File: src/rtl/ps2_pkg.sv
// Shared types and constants for the PS/2 key sequencer.
// Imported by the FIFO and the sequencer top.
package ps2_pkg;

  typedef enum logic [1:0] {
    IDLE,
    EXT,
    BRK,
    EXT_BRK
  } ps2_state_e;

  localparam logic [7:0] PS2_EXT  = 8'hE0;
  localparam logic [7:0] PS2_BRK  = 8'hF0;
  localparam logic [7:0] PS2_ERR0 = 8'h00;
  localparam logic [7:0] PS2_ERR1 = 8'hFF;

  // E0-prefixed shift codes some keyboards inject
  localparam logic [7:0] PS2_FAKE0 = 8'h12;
  localparam logic [7:0] PS2_FAKE1 = 8'h59;

  typedef struct packed {
    logic       ext;
    logic       brk;
    logic [7:0] code;
  } ps2_evt_t;

endpackage

File: src/rtl/ps2_event_fifo.sv
// Event FIFO: drop-on-full with sticky overflow flag.
// Head entry is shown combinationally from storage.
module ps2_event_fifo
  import ps2_pkg::*;
#(
  parameter int FIFO_DEPTH = 4
) (
  input  logic     clk,
  input  logic     rst_n,
  input  logic     i_push,
  input  ps2_evt_t i_data,
  output logic     o_full,
  input  logic     i_pop,
  output logic     o_empty,
  output ps2_evt_t o_head,
  input  logic     i_ovf_clr,
  output logic     o_overflow
);

  localparam int AW = $clog2(FIFO_DEPTH);

  ps2_evt_t      r_mem [FIFO_DEPTH];
  logic [AW-1:0] r_wr;
  logic [AW-1:0] r_rd;
  logic [AW:0]   r_cnt;
  logic          r_ovf;

  logic w_pop;
  logic w_push;
  logic w_drop;

  assign o_full     = (r_cnt == (AW+1)'(FIFO_DEPTH));
  assign o_empty    = (r_cnt == '0);
  assign o_head     = r_mem[r_rd];
  assign o_overflow = r_ovf;

  // A pop frees the slot, so a push to a full FIFO may proceed
  assign w_pop  = i_pop & ~o_empty;
  assign w_push = i_push & (~o_full | w_pop);
  assign w_drop = i_push & o_full & ~w_pop;

  always_ff @(posedge clk or negedge rst_n) begin
    if (!rst_n) begin
      for (int i = 0; i < FIFO_DEPTH; i++) r_mem[i] <= '0;
      r_wr  <= '0;
      r_rd  <= '0;
      r_cnt <= '0;
      r_ovf <= 1'b0;
    end else begin
      if (w_push) begin
        r_mem[r_wr] <= i_data;
        r_wr        <= r_wr + 1'b1;
      end
      if (w_pop) r_rd <= r_rd + 1'b1;
      unique case ({w_push, w_pop})
        2'b10:   r_cnt <= r_cnt + 1'b1;
        2'b01:   r_cnt <= r_cnt - 1'b1;
        default: r_cnt <= r_cnt;
      endcase
      if (w_drop)         r_ovf <= 1'b1;
      else if (i_ovf_clr) r_ovf <= 1'b0;
    end
  end

endmodule

File: src/rtl/ps2_key_sequencer.sv
// PS/2 set-2 prefix decoder: folds E0/F0 prefixes into
// {ext,brk,code} events queued for a valid/ready consumer.
module ps2_key_sequencer
  import ps2_pkg::*;
#(
  parameter int TIMEOUT_CYCLES = 2500000,
  parameter int FIFO_DEPTH     = 4
) (
  input  logic       clk,
  input  logic       resetn,
  input  logic       byte_valid,
  input  logic [7:0] byte_data,
  input  logic       evt_ready,
  output logic       evt_valid,
  output logic [7:0] evt_code,
  output logic       evt_ext,
  output logic       evt_brk,
  input  logic       ovf_clr,
  output logic       overflow
);

  localparam int CW = $clog2(TIMEOUT_CYCLES) + 1;

  ps2_state_e r_state;
  logic [CW-1:0] r_cnt;
  logic     r_push;
  ps2_evt_t r_evt;

  logic     w_is_ext;
  logic     w_is_brk;
  logic     w_is_err;
  logic     w_is_fake;
  logic     w_st_ext;
  logic     w_st_brk;
  logic     w_full;
  logic     w_empty;
  ps2_evt_t w_head;

  assign w_is_ext  = (byte_data == PS2_EXT);
  assign w_is_brk  = (byte_data == PS2_BRK);
  assign w_is_err  = (byte_data == PS2_ERR0) |
                     (byte_data == PS2_ERR1);
  assign w_is_fake = (byte_data == PS2_FAKE0) |
                     (byte_data == PS2_FAKE1);
  assign w_st_ext  = (r_state == EXT) | (r_state == EXT_BRK);
  assign w_st_brk  = (r_state == BRK) | (r_state == EXT_BRK);

  always_ff @(posedge clk or negedge resetn) begin
    if (!resetn) begin
      r_state <= IDLE;
      r_cnt   <= '0;
      r_push  <= 1'b0;
      r_evt   <= '0;
    end else begin
      r_push <= 1'b0;
      if (byte_valid) begin
        r_cnt <= '0;
        unique case (1'b1)
          w_is_ext: r_state <= w_st_brk ? EXT_BRK : EXT;
          w_is_brk: r_state <= w_st_ext ? EXT_BRK : BRK;
          w_is_err: r_state <= IDLE;
          default: begin
            r_state <= IDLE;
            if (!(w_st_ext && w_is_fake)) begin
              r_push   <= 1'b1;
              r_evt.ext  <= w_st_ext;
              r_evt.brk  <= w_st_brk;
              r_evt.code <= byte_data;
            end
          end
        endcase
      end else if (r_state == IDLE) begin
        r_cnt <= '0;
      end else if (r_cnt == CW'(TIMEOUT_CYCLES - 1)) begin
        r_state <= IDLE;
        r_cnt   <= '0;
      end else begin
        r_cnt <= r_cnt + 1'b1;
      end
    end
  end

  ps2_event_fifo #(
    .FIFO_DEPTH(FIFO_DEPTH)
  ) u_fifo (
    .clk       (clk),
    .rst_n     (resetn),
    .i_push    (r_push),
    .i_data    (r_evt),
    .o_full    (w_full),
    .i_pop     (evt_ready),
    .o_empty   (w_empty),
    .o_head    (w_head),
    .i_ovf_clr (ovf_clr),
    .o_overflow(overflow)
  );

  assign evt_valid = ~w_empty;
  assign evt_code  = w_head.code;
  assign evt_ext   = w_head.ext;
  assign evt_brk   = w_head.brk;

  logic w_unused;
  assign w_unused = w_full;

endmodule

File: config.mk
export PLATFORM = asap7
export DESIGN_NAME = ps2_key_sequencer
export DESIGN_NICKNAME = d
export VERILOG_FILES = /design/src/rtl/ps2_pkg.sv /design/src/rtl/ps2_event_fifo.sv /design/src/rtl/ps2_key_sequencer.sv
export SDC_FILE = /design/constraint.sdc
export NUM_CORES = 1
export LEC_CHECK = 0
export ABC_AREA = 1
export BUFFER_PORTS_ARGS = -buffer_cell BUFx2_ASAP7_75t_R
export CORE_ASPECT_RATIO = 1.4
export CORE_MARGIN = 1.5
export CORE_UTILIZATION = 50
export CORNER = BC
export DETAILED_ROUTE_END_ITERATION = 7
export PLACE_DENSITY = 0.69
export SLEW_MARGIN = 15
export SYNTH_ARGS = -nofsm -noshare
export SYNTH_HDL_FRONTEND = slang
export SYNTH_HIERARCHICAL = 1
export SYNTH_MINIMUM_KEEP_SIZE = 0
export SYNTH_SLANG_ARGS = --single-unit
File: constraint.sdc
# times in ps, capacitances in fF
create_clock -name clk -period 225 [get_ports clk]
set_clock_uncertainty 20 [all_clocks]
set_input_delay 22.5 -clock clk [delete_from_list [all_inputs] [get_ports clk]]
set_output_delay 22.5 -clock clk [all_outputs]
set_load 1 [all_outputs]
# Word level (Yosys, flattened, before mapping)
# Index checks and enable logic that the tools add are counted.
[totals]
input_bits = 13
output_inout_bits = 12
register_bits = 84
wordCells = 91
[classes]
n_mux = 21
eq_ne = 13
n_bitwise = 16
n_reduce_logical = 11
n_lt_le_gt_ge = 3
add_sub_neg = 5
[op_table]
columns = ["cell", "n"]
rows = [
  ["$mux W23", 3],
  ["$bwmux W40", 1],
  ["$mux W10", 3],
  ["$eq A8 B8 Y1 const B", 3],
  ["$add A23 B1 Y23 const B", 1],
  ["$eq A23 B22 Y1 const B", 1],
  ["$bmux W10 S2", 1],
  ["$demux W10 S2", 1],
  ["$eq A8 B5 Y1 const B", 1],
  ["$eq A8 B7 Y1 const B", 1],
  ["$logic_not A8 Y1", 1],
  ["$mux W2", 4],
  ["$eq A2 B2 Y1 const B", 3],
  ["$ge A3 B3 Y1 const B", 2],
  ["$mux W1", 6],
  ["$not A2 Y3", 2],
  ["$pmux W3 S2", 1],
  ["$reduce_bool A2 Y1", 3],
  ["$not A1 Y1", 5],
  ["$or A1 B1 Y1", 5],
  ["$add A2 B1 Y2 const B", 2],
  ["$and A1 B1 Y1", 4],
  ["$eq A2 B1 Y1 const B", 2],
  ["$pmux W2 S2", 1],
  ["other kinds (11)", 12],
]

# Depth between registers and ports, before layout
# Gate-level depths: netlist of the first run.
[depth]
ltp_word = 7
depth_mapped = 9
mapped_depth_nobuf = 8

# Cells and area by module
# The synthesis of the first run kept the hierarchy.
[by_module_without_submodules]
columns = ["module", "area_per_inst_um2", "instances", "seq_area_each_um2", "cells_per_inst"]
rows = [
  ["ps2_key_sequencer", 38.054, 1, 13.647, 286],
  ["ps2_event_fifo", 36.027, 1, 18.196, 237],
]

# Least setup slack after synthesis of the first run
# No wires, ideal clock.
[synth_timing]
path_kind = "flip-flop to flip-flop"
from = "register u_fifo.r_cnt[0]"
to = "register u_fifo/r_mem[0] (netlist bit)"
arrival_time_ps = 181.8
slack_ps = 8.6
synth_period_minus_slack_ps = 216.4
n_path_buf = 1
stages_incl_launch_ff = 8
cell_sequence = "DFFASRHQNx1 > NAND2x2 > NOR2x2 > AOI21x1 > NAND2x1 > BUFx6f > NAND2x1 > OA21x2"
[synth_rtl]
columns = ["item", "line", "source"]
rows = [
  ["start, declared", "ps2_event_fifo.sv:25", "logic [AW:0] r_cnt;"],
  ["start signal, assigned", "ps2_event_fifo.sv:56", "2'b10: r_cnt <= r_cnt + 1'b1;"],
  ["start signal, assigned", "ps2_event_fifo.sv:57", "2'b01: r_cnt <= r_cnt - 1'b1;"],
  ["start signal, assigned", "ps2_event_fifo.sv:58", "default: r_cnt <= r_cnt;"],
  ["$eq A3 B3 Y1", "ps2_event_fifo.sv:32", "assign o_full = (r_cnt == (AW+1)'(FIFO_DEPTH));"],
  ["via w_full", "ps2_key_sequencer.sv:35", "logic w_full;"],
  ["$not A1 Y1", "ps2_event_fifo.sv:39", "assign w_push = i_push & (~o_full | w_pop);"],
  ["$or A1 B1 Y1", "ps2_event_fifo.sv:39", ""],
  ["$and A1 B1 Y1", "ps2_event_fifo.sv:39", ""],
  ["end signal, assigned by index", "ps2_event_fifo.sv:51", "r_mem[r_wr] <= i_data;"],
  ["end, declared", "ps2_event_fifo.sv:22", "ps2_evt_t r_mem [FIFO_DEPTH];"],
]
# The timed path passes the listed nets, and every way through them passes these cells.
# A chain may end at the register's enable or synchronous reset.

# Final worst setup path of the first run
[layout_timing]
from = "register u_fifo.r_rd[1]"
to = "output evt_code[2]"
[layout_between]
elab_chain_len = 4
[layout_lines]
columns = ["item", "line", "source"]
rows = [
  ["start, declared", "ps2_event_fifo.sv:24", "logic [AW-1:0] r_rd;"],
  ["start signal, assigned", "ps2_event_fifo.sv:54", "if (w_pop) r_rd <= r_rd + 1'b1;"],
  ["$not A2 Y3 (implied by the code)", "ps2_event_fifo.sv:34", "assign o_head = r_mem[r_rd];"],
  ["$bmux W10 S2", "ps2_event_fifo.sv:34", ""],
  ["$mux W10 (implied by the code) (2 in a row)", "ps2_event_fifo.sv:34", ""],
  ["end, declared", "ps2_key_sequencer.sv:15", "output logic [7:0] evt_code,"],
]
# Every way passes these cells. The select of a mux whose other input is x is not followed.

==> qor.yml, run 1 <==
timing:
  hold_violations: 0
  slew_headroom_pct: 78.0
  fin_ws_ps: -2.76
  fin_crit_ps: 228
  max_clock_freq_mhz: 4390
  setup_viol: 6
  rsz0062_at_grt: "true"
  period_share_pct: 101
  report.final.slew_viol_count: 0
  tightest_slew_ps: 70.3
  fin_hold_ws_ps: 2.10
logic_synthesis:
  yosys-top-cells-area: "DFFASRHQNx1 (43%), NAND2x1 (12%), NOR2x1 (7.7%), OA21x2 (5.8%), AO21x1 (4.8%)"
  synth_compound_area_share_pct: 16.0
  synth-xor-area-share_pct: 4.57
  postSynthCellCount: 523
  synthDistinctLibCells: 30
  synth-warning-count: 33
  synth_seq_cells: 84
  synth_top_area_share_pct: 43.0
  syn_area_um2: 74.1
  synthSimpleGateAreaFrac_pct: 29.8
  synth_comb_area_leader: "simple AND/OR/NAND/NOR gates"
  synth_adder_area_share_pct: 0
  synth_top_area_cell: "DFFASRHQNx1"
  synth.avg_cell_area_um2: 0.142
  yosysSeqAreaShare_pct: 43.0
pwr:
  ir_drop_uv: 14100
  p_comb_share_pct: 48.3
  p_int_mw: 1.46
  powerDensity_nw_per_um2: 26300
  power.share.clock_pct: 14.9
  pwr-share-seq_pct: 36.9
  power.switching_mw: 0.839
  power_switching_share_pct: 36.4
  power.leakage_nw: 43.3
run:
  drv_cap: 0
place:
  place_congestion: 0.529
  placed_area_um2: 82.2
  dpl.cell_count: 731
  place.port_buffers: 24
  hpwl_um: 977
clocking:
  root_buffer: "BUFx4"
  cts_tree: "done"
  numCtsBuffers: 9
  cts_buffer_depth: 2
  clk_pin_slew_worst_paths_ps: 20
  clock_latency_ps: 48
  htreeDepth: 3
  cts.sinks: 84
floorplan:
  die_x_um: 13.3
  boundaryPins: 25
  core-area_um2: 144
  start_util_pct: 51.4
  dieHeight_um: 17.4
  design.die.area_um2: 231
  row_count: 52
cells_and_area:
  fin_area_um2: 87.4
  diodes: 0
  fin_cells: 790
  drive_above_1_share_pct: 29.0
  layout.nets: 695
  area_growth_pct: 17.9
  final.fill_count: 775
  multiInputGateArea_um2: 37.3
  seq_area_um2: 31.8
grt:
  grt_first_pass_wirelength_mm: 2.18
  grt.total_usage_pct: 7.19
  overflow: 0
  grt_pass1_vias: 4664
  grt_start_max_net_pins: 42
setup_path:
  cp-start-kind: "register"
  setup.worst_path.end_class: "output port"
  arrival_ps: 185
  cp.required_ps: 183
  path_class: "register to output port"
  r2r_slack_ps: 10
  crit_fanout: 20
outcome:
  violations: "setup timing"
  outcome: "finished with violations"
detailed_routing:
  drtIter0Drc: 82
  dr.pass1.iters: 4
  vias: 4854
  post_drt_wl_per_cell_um: 1.68
  routed_wl_mm: 1.33
  viasPerCell: 6.14
  drc: 0
  ant_nets: 0
min_path:
  hp-class: "input pin to register"
-- power groups by stage --
| stage | registers, mW | clock network (mW) | logic (mW) |
|---|---|---|---|
| final | 0.849 | 0.342 | 1.11 |
| after global routing | 0.858 | 0.365 | 1.16 |
| after CTS | 0.845 | 0.347 | 1.08 |
| after detailed placement | 0.858 | 0 | 1.05 |
| after global placement | 0.857 | 0 | 1.04 |
| after floorplan | 0.851 | 0 | 0.871 |
-- worst max-delay path: stages, from the launching register on --
cell	delay, ps
DFFASRHQNx1	51
BUFx6f	24
AO21x1	18
AO21x1	17
NAND2x1	11
BUFx2	15
-- flip-flops by register name, summed over array words and instances, names as in the netlist --
| signal | count |
|---|---|
| r_cnt | 23 |
| r_evt | 10 |
| r_push | 1 |
| r_state | 2 |
| u_fifo/r_rd | 2 |
| u_fifo/r_mem | 40 |
| u_fifo/r_wr | 2 |
| u_fifo/o_overflow | 1 |
| u_fifo/r_cnt | 3 |
-- per-layer routing --
metal,track usage [%],part of all wire [%],routed length [um]
M6,0,0,0
M2,13.8,34,445
M3,17.1,58,764
M7,0,0,0
M4,1.51,6.0,79
M5,2.03,2.8,37
-- cells in the mapped netlist (all sizes together) --
| library cell | n |
|---|---|
| NAND2 | 106 |
| DFFASRHQN | 84 |
| NOR2 | 70 |
| INV | 49 |
| OA21 | 42 |
| AO21 | 41 |
| BUF | 26 |
| OAI21 | 24 |
| NAND3 | 16 |
| XOR2 | 16 |
| AND2 | 9 |
| AND3 | 9 |
| AOI21 | 9 |
| NOR3 | 6 |
| XNOR2 | 5 |
| AND4 | 4 |
| OR2 | 2 |
| TIEHI | 2 |
| AO32 | 1 |
| OR3 | 1 |
| OR5 | 1 |
-- metrics by stage --
stage | utilization (%) | power, mW | setup slack (ps) | TNS [ps]
floorplan | - | 1.72 | 8.57 | 0
global placement | 57.0 | 1.89 | 10.1 | 0
detailed placement | 57.0 | 1.91 | 7.39 | 0
CTS | 60.0 | 2.27 | -3.17 | -13.0
global route | 60.6 | 2.38 | -9.33 | -79.2
finish | 60.6 | 2.30 | -2.76 | -10.8
-- placed cells by master, fill, tap and decap left out, types with 9 or more instances in the layout --
cell,synthesis,routed
NAND2x1,98,98
DFFASRHQNx1,84,84
TIEHIx1,2,84
NOR2x1,65,65
BUFx2,8,57
INVx1,45,43
OA21x2,42,42
AO21x1,41,41
BUFx3,8,27
OAI21x1,24,24
NAND3x1,16,16
XOR2x2,15,15
AND3x1,9,9
AND2x2,9,9
AOI21x1,9,9
BUFx4,0,9
-- layout make-up --
cell class / instances / area share [%]
Clock buffer: 10 / 1.32
Clock inverter: 5 / 0.484
Inverter: 49 / 2.59
Multi-Input combinational cell: 362 / 42.7
Sequential cell: 84 / 36.4
Tap cell: 104 / 3.47
Tie cell: 84 / 4.21
Timing Repair Buffer: 92 / 8.80
-- repair_timing --
item / CTS / global route
hold buffers: 35 / 0
endpoints found under the hold margin: 35 / 0
setup endpoints to repair: 10 / 23
pin swaps: 0 / 7
setup buffers: 0 / 8
cloned: 1 / 0
gates resized for setup: 6 / 7
-- cell families (layout without fill, tap and decap cells) --
logic type | after synthesis | in the layout
other | 2 | 84
AOI/OAI and AO/OA | 117 | 117
and+or+nand+nor | 224 | 224
DFF | 84 | 84
xor gates and xnor gates | 21 | 21
buffers and inverters | 75 | 156
-- worst paths after layout --
check                                      start          endpoint  cells past startpoint
worst max-delay path              u_fifo/r_rd[1]       evt_code[2]                      5
worst min-delay path                byte_data[1]          r_evt[1]                      5
worst max register to register            r_push  u_fifo/r_mem[26]                      7
worst min register to register  u_fifo/r_mem[11]  u_fifo/r_mem[11]                      2
max in group asynchronous                 resetn         r_cnt[20]                      5
min in group asynchronous                 resetn   u_fifo/r_mem[1]                      5
(Power assumes the default switching activity.)
==> run 2, diff against run 1 <==
- TNS_END_PERCENT: default -> 5
==> run 2 against run 1 <==
The flow still finishes with violations (setup timing). Sequential share of layout area rose by 0.33 points. Non-clock buffer count fell by 8. Register-to-register slack got worse by 5 ps. Critical path depth did not move. Design area fell by 0.90%. Clock power barely moved. Sequential power barely moved. Core utilization fell by 0.55 points. Largest cell class unchanged. Highest routed layer unchanged.
==> qor.yml, run 2 (synthesis results as in run 1) <==
detailed_routing:
  routed_wl_mm: 1.32  # -0.83%
  dr.pass1.iters: 4  # unchanged
  vias: 4769  # -1.8%
  drtIter0Drc: 63  # -23%
  drc: 0  # unchanged
  ant_nets: 0  # unchanged
  post_drt_wl_per_cell_um: 1.68  # +0.19%
  viasPerCell: 6.10  # -0.75%
grt:
  grt_pass1_vias: 4664  # unchanged
  grt_start_max_net_pins: 42  # unchanged
  overflow: 0  # unchanged
  grt.total_usage_pct: 7.19  # unchanged
  grt_first_pass_wirelength_mm: 2.18  # unchanged
clocking:
  numCtsBuffers: 9  # unchanged
  root_buffer: "BUFx4"
  htreeDepth: 3  # unchanged
  clk_pin_slew_worst_paths_ps: 20  # about the same
  cts.sinks: 84  # unchanged
  clock_latency_ps: 48  # about the same
  cts_buffer_depth: 2  # unchanged
  cts_tree: "done"
timing:
  fin_crit_ps: 227  # -0.303 ps
  setup_viol: 8  # +2
  rsz0062_at_grt: "true"
  period_share_pct: 101  # -0.13 points
  fin_ws_ps: -2.46  # +0.303 ps
  tightest_slew_ps: 74.9  # +4.54 ps
  fin_hold_ws_ps: 2.55  # +0.453 ps
  report.final.slew_viol_count: 0  # unchanged
  slew_headroom_pct: 76.6  # -1.4 points
  max_clock_freq_mhz: 4400  # +0.13%
  fin_setup_tns_ps: -9.56  # +1.26 ps
  hold_violations: 0  # unchanged
pwr:
  power.leakage_nw: 42.2  # -2.7%
  ir_drop_uv: 14000  # -1.0%
  powerDensity_nw_per_um2: 26200  # -0.42%
floorplan:
  start_util_pct: 51.4  # unchanged
  boundaryPins: 25  # unchanged
  core-area_um2: 144  # unchanged
  row_count: 52  # unchanged
  design.die.area_um2: 231  # unchanged
  die_x_um: 13.3  # unchanged
  dieHeight_um: 17.4  # unchanged
min_path:
  hp-class: "input pin to register"
place:
  placed_area_um2: 82.2  # unchanged
  place_ws_ps: 7.39  # unchanged
  dpl.cell_count: 731  # unchanged
  place_congestion: 0.529  # unchanged
  hpwl_um: 977  # unchanged
  place.port_buffers: 24  # unchanged
run:
  drv_cap: 0  # unchanged
cells_and_area:
  final_common_cell: "NAND2x1"
  fin_cells: 782  # -1.0%
  largest_reg_flops: 40  # unchanged
  seq_area_um2: 31.8  # unchanged
  multiInputGateArea_um2: 37.3  # unchanged
  layout_common_cells: "NAND2x1 (98), DFFASRHQNx1 (84), TIEHIx1 (84), NOR2x1 (65), BUFx2 (60)"
  largest-register: "u_fifo/r_mem"
  fin_area_um2: 86.6  # -0.90%
  layout.nets: 687  # -1.2%
  reg_top3: "u_fifo/r_mem (40), r_cnt (23), r_evt (10)"
  diodes: 0  # unchanged
  drive_above_1_share_pct: 28.3  # -0.69 points
  area_growth_pct: 16.9
  final.fill_count: 775  # unchanged
setup_path:
  crit_fanout: 20  # unchanged
  arrival_ps: 185  # about the same
  setup.worst_path.end_class: "output port"
  path_class: "register to output port"
  cp-start-kind: "register"
  cp.required_ps: 183  # about the same
outcome:
  violations: "setup timing"
  outcome: "finished with violations"
==> run 2: changes by cell type in the layout (fill, tap and decap cells not counted), sizes merged <==
cell	previous run	this run
BUF	102	94
==> run 2: worst max-delay path: stages, from the launching register on <==
cell and delay (ps):
DFFASRHQNx1 51, BUFx6f 24, AO21x1 18, AO21x1 17, NAND2x1 11, BUFx2 15
==> run 2: final cells by class <==
class	count	area share [%]
clock buffer	10	1.33
clock inverter	5	0.488
inverter	49	2.63
multi-input combinational	362	43.1
sequential	84	36.8
tap	104	3.50
tie	84	4.24
timing repair buffer	84	7.95
==> run 2: repair_timing <==
action,4_1_cts,5_1_grt
gates resized for setup,6,5
setup buffers,0,0
hold buffers,35,0
cloned,1,0
endpoints found under the hold margin,35,0
setup endpoints to repair,10,23
pin swaps,0,10
==> run 2: per-layer routing <==
layer,vias to the layer above,track usage (%),wire (um)
M1,1873,-,-
M5,0,2.03,38
M6,0,0,0
M3,183,17.1,757
M4,32,1.51,74
M7,-,0,0
M2,2681,13.8,446
==> run 2: worst paths after layout <==
check                      slack (ps)               end            start  cells after the start
max reg2reg                         5  u_fifo/r_mem[12]  u_fifo/r_cnt[0]                      6
max                                -2       evt_code[2]   u_fifo/r_rd[1]                      5
min reg2reg                        28   u_fifo/r_mem[6]  u_fifo/r_mem[6]                      2
min in group asynchronous           5   u_fifo/r_mem[1]           resetn                      5
min                                 3          r_evt[1]     byte_data[1]                      5
max in group asynchronous         154         r_cnt[20]           resetn                      5
==> run 2: through the flow <==
| step | power, mW | utilization (%) |
|---|---|---|
| final | 2.27 | 60.1 |
| after global routing | 2.35 | 60.1 |
| after CTS | 2.27 | 60.0 |
| after detailed placement | 1.91 | 57.0 |
| after global placement | 1.89 | 57.0 |
| after floorplan | 1.72 | - |
==> run 2: where the power goes <==
group | internal, mW | total [mW] | switching [mW]
registers | 0.718 | 0.848 | 0.130
clock network | 0.139 | 0.342 | 0.203
logic | 0.583 | 1.08 | 0.499
total | 1.44 | 2.27 | 0.832
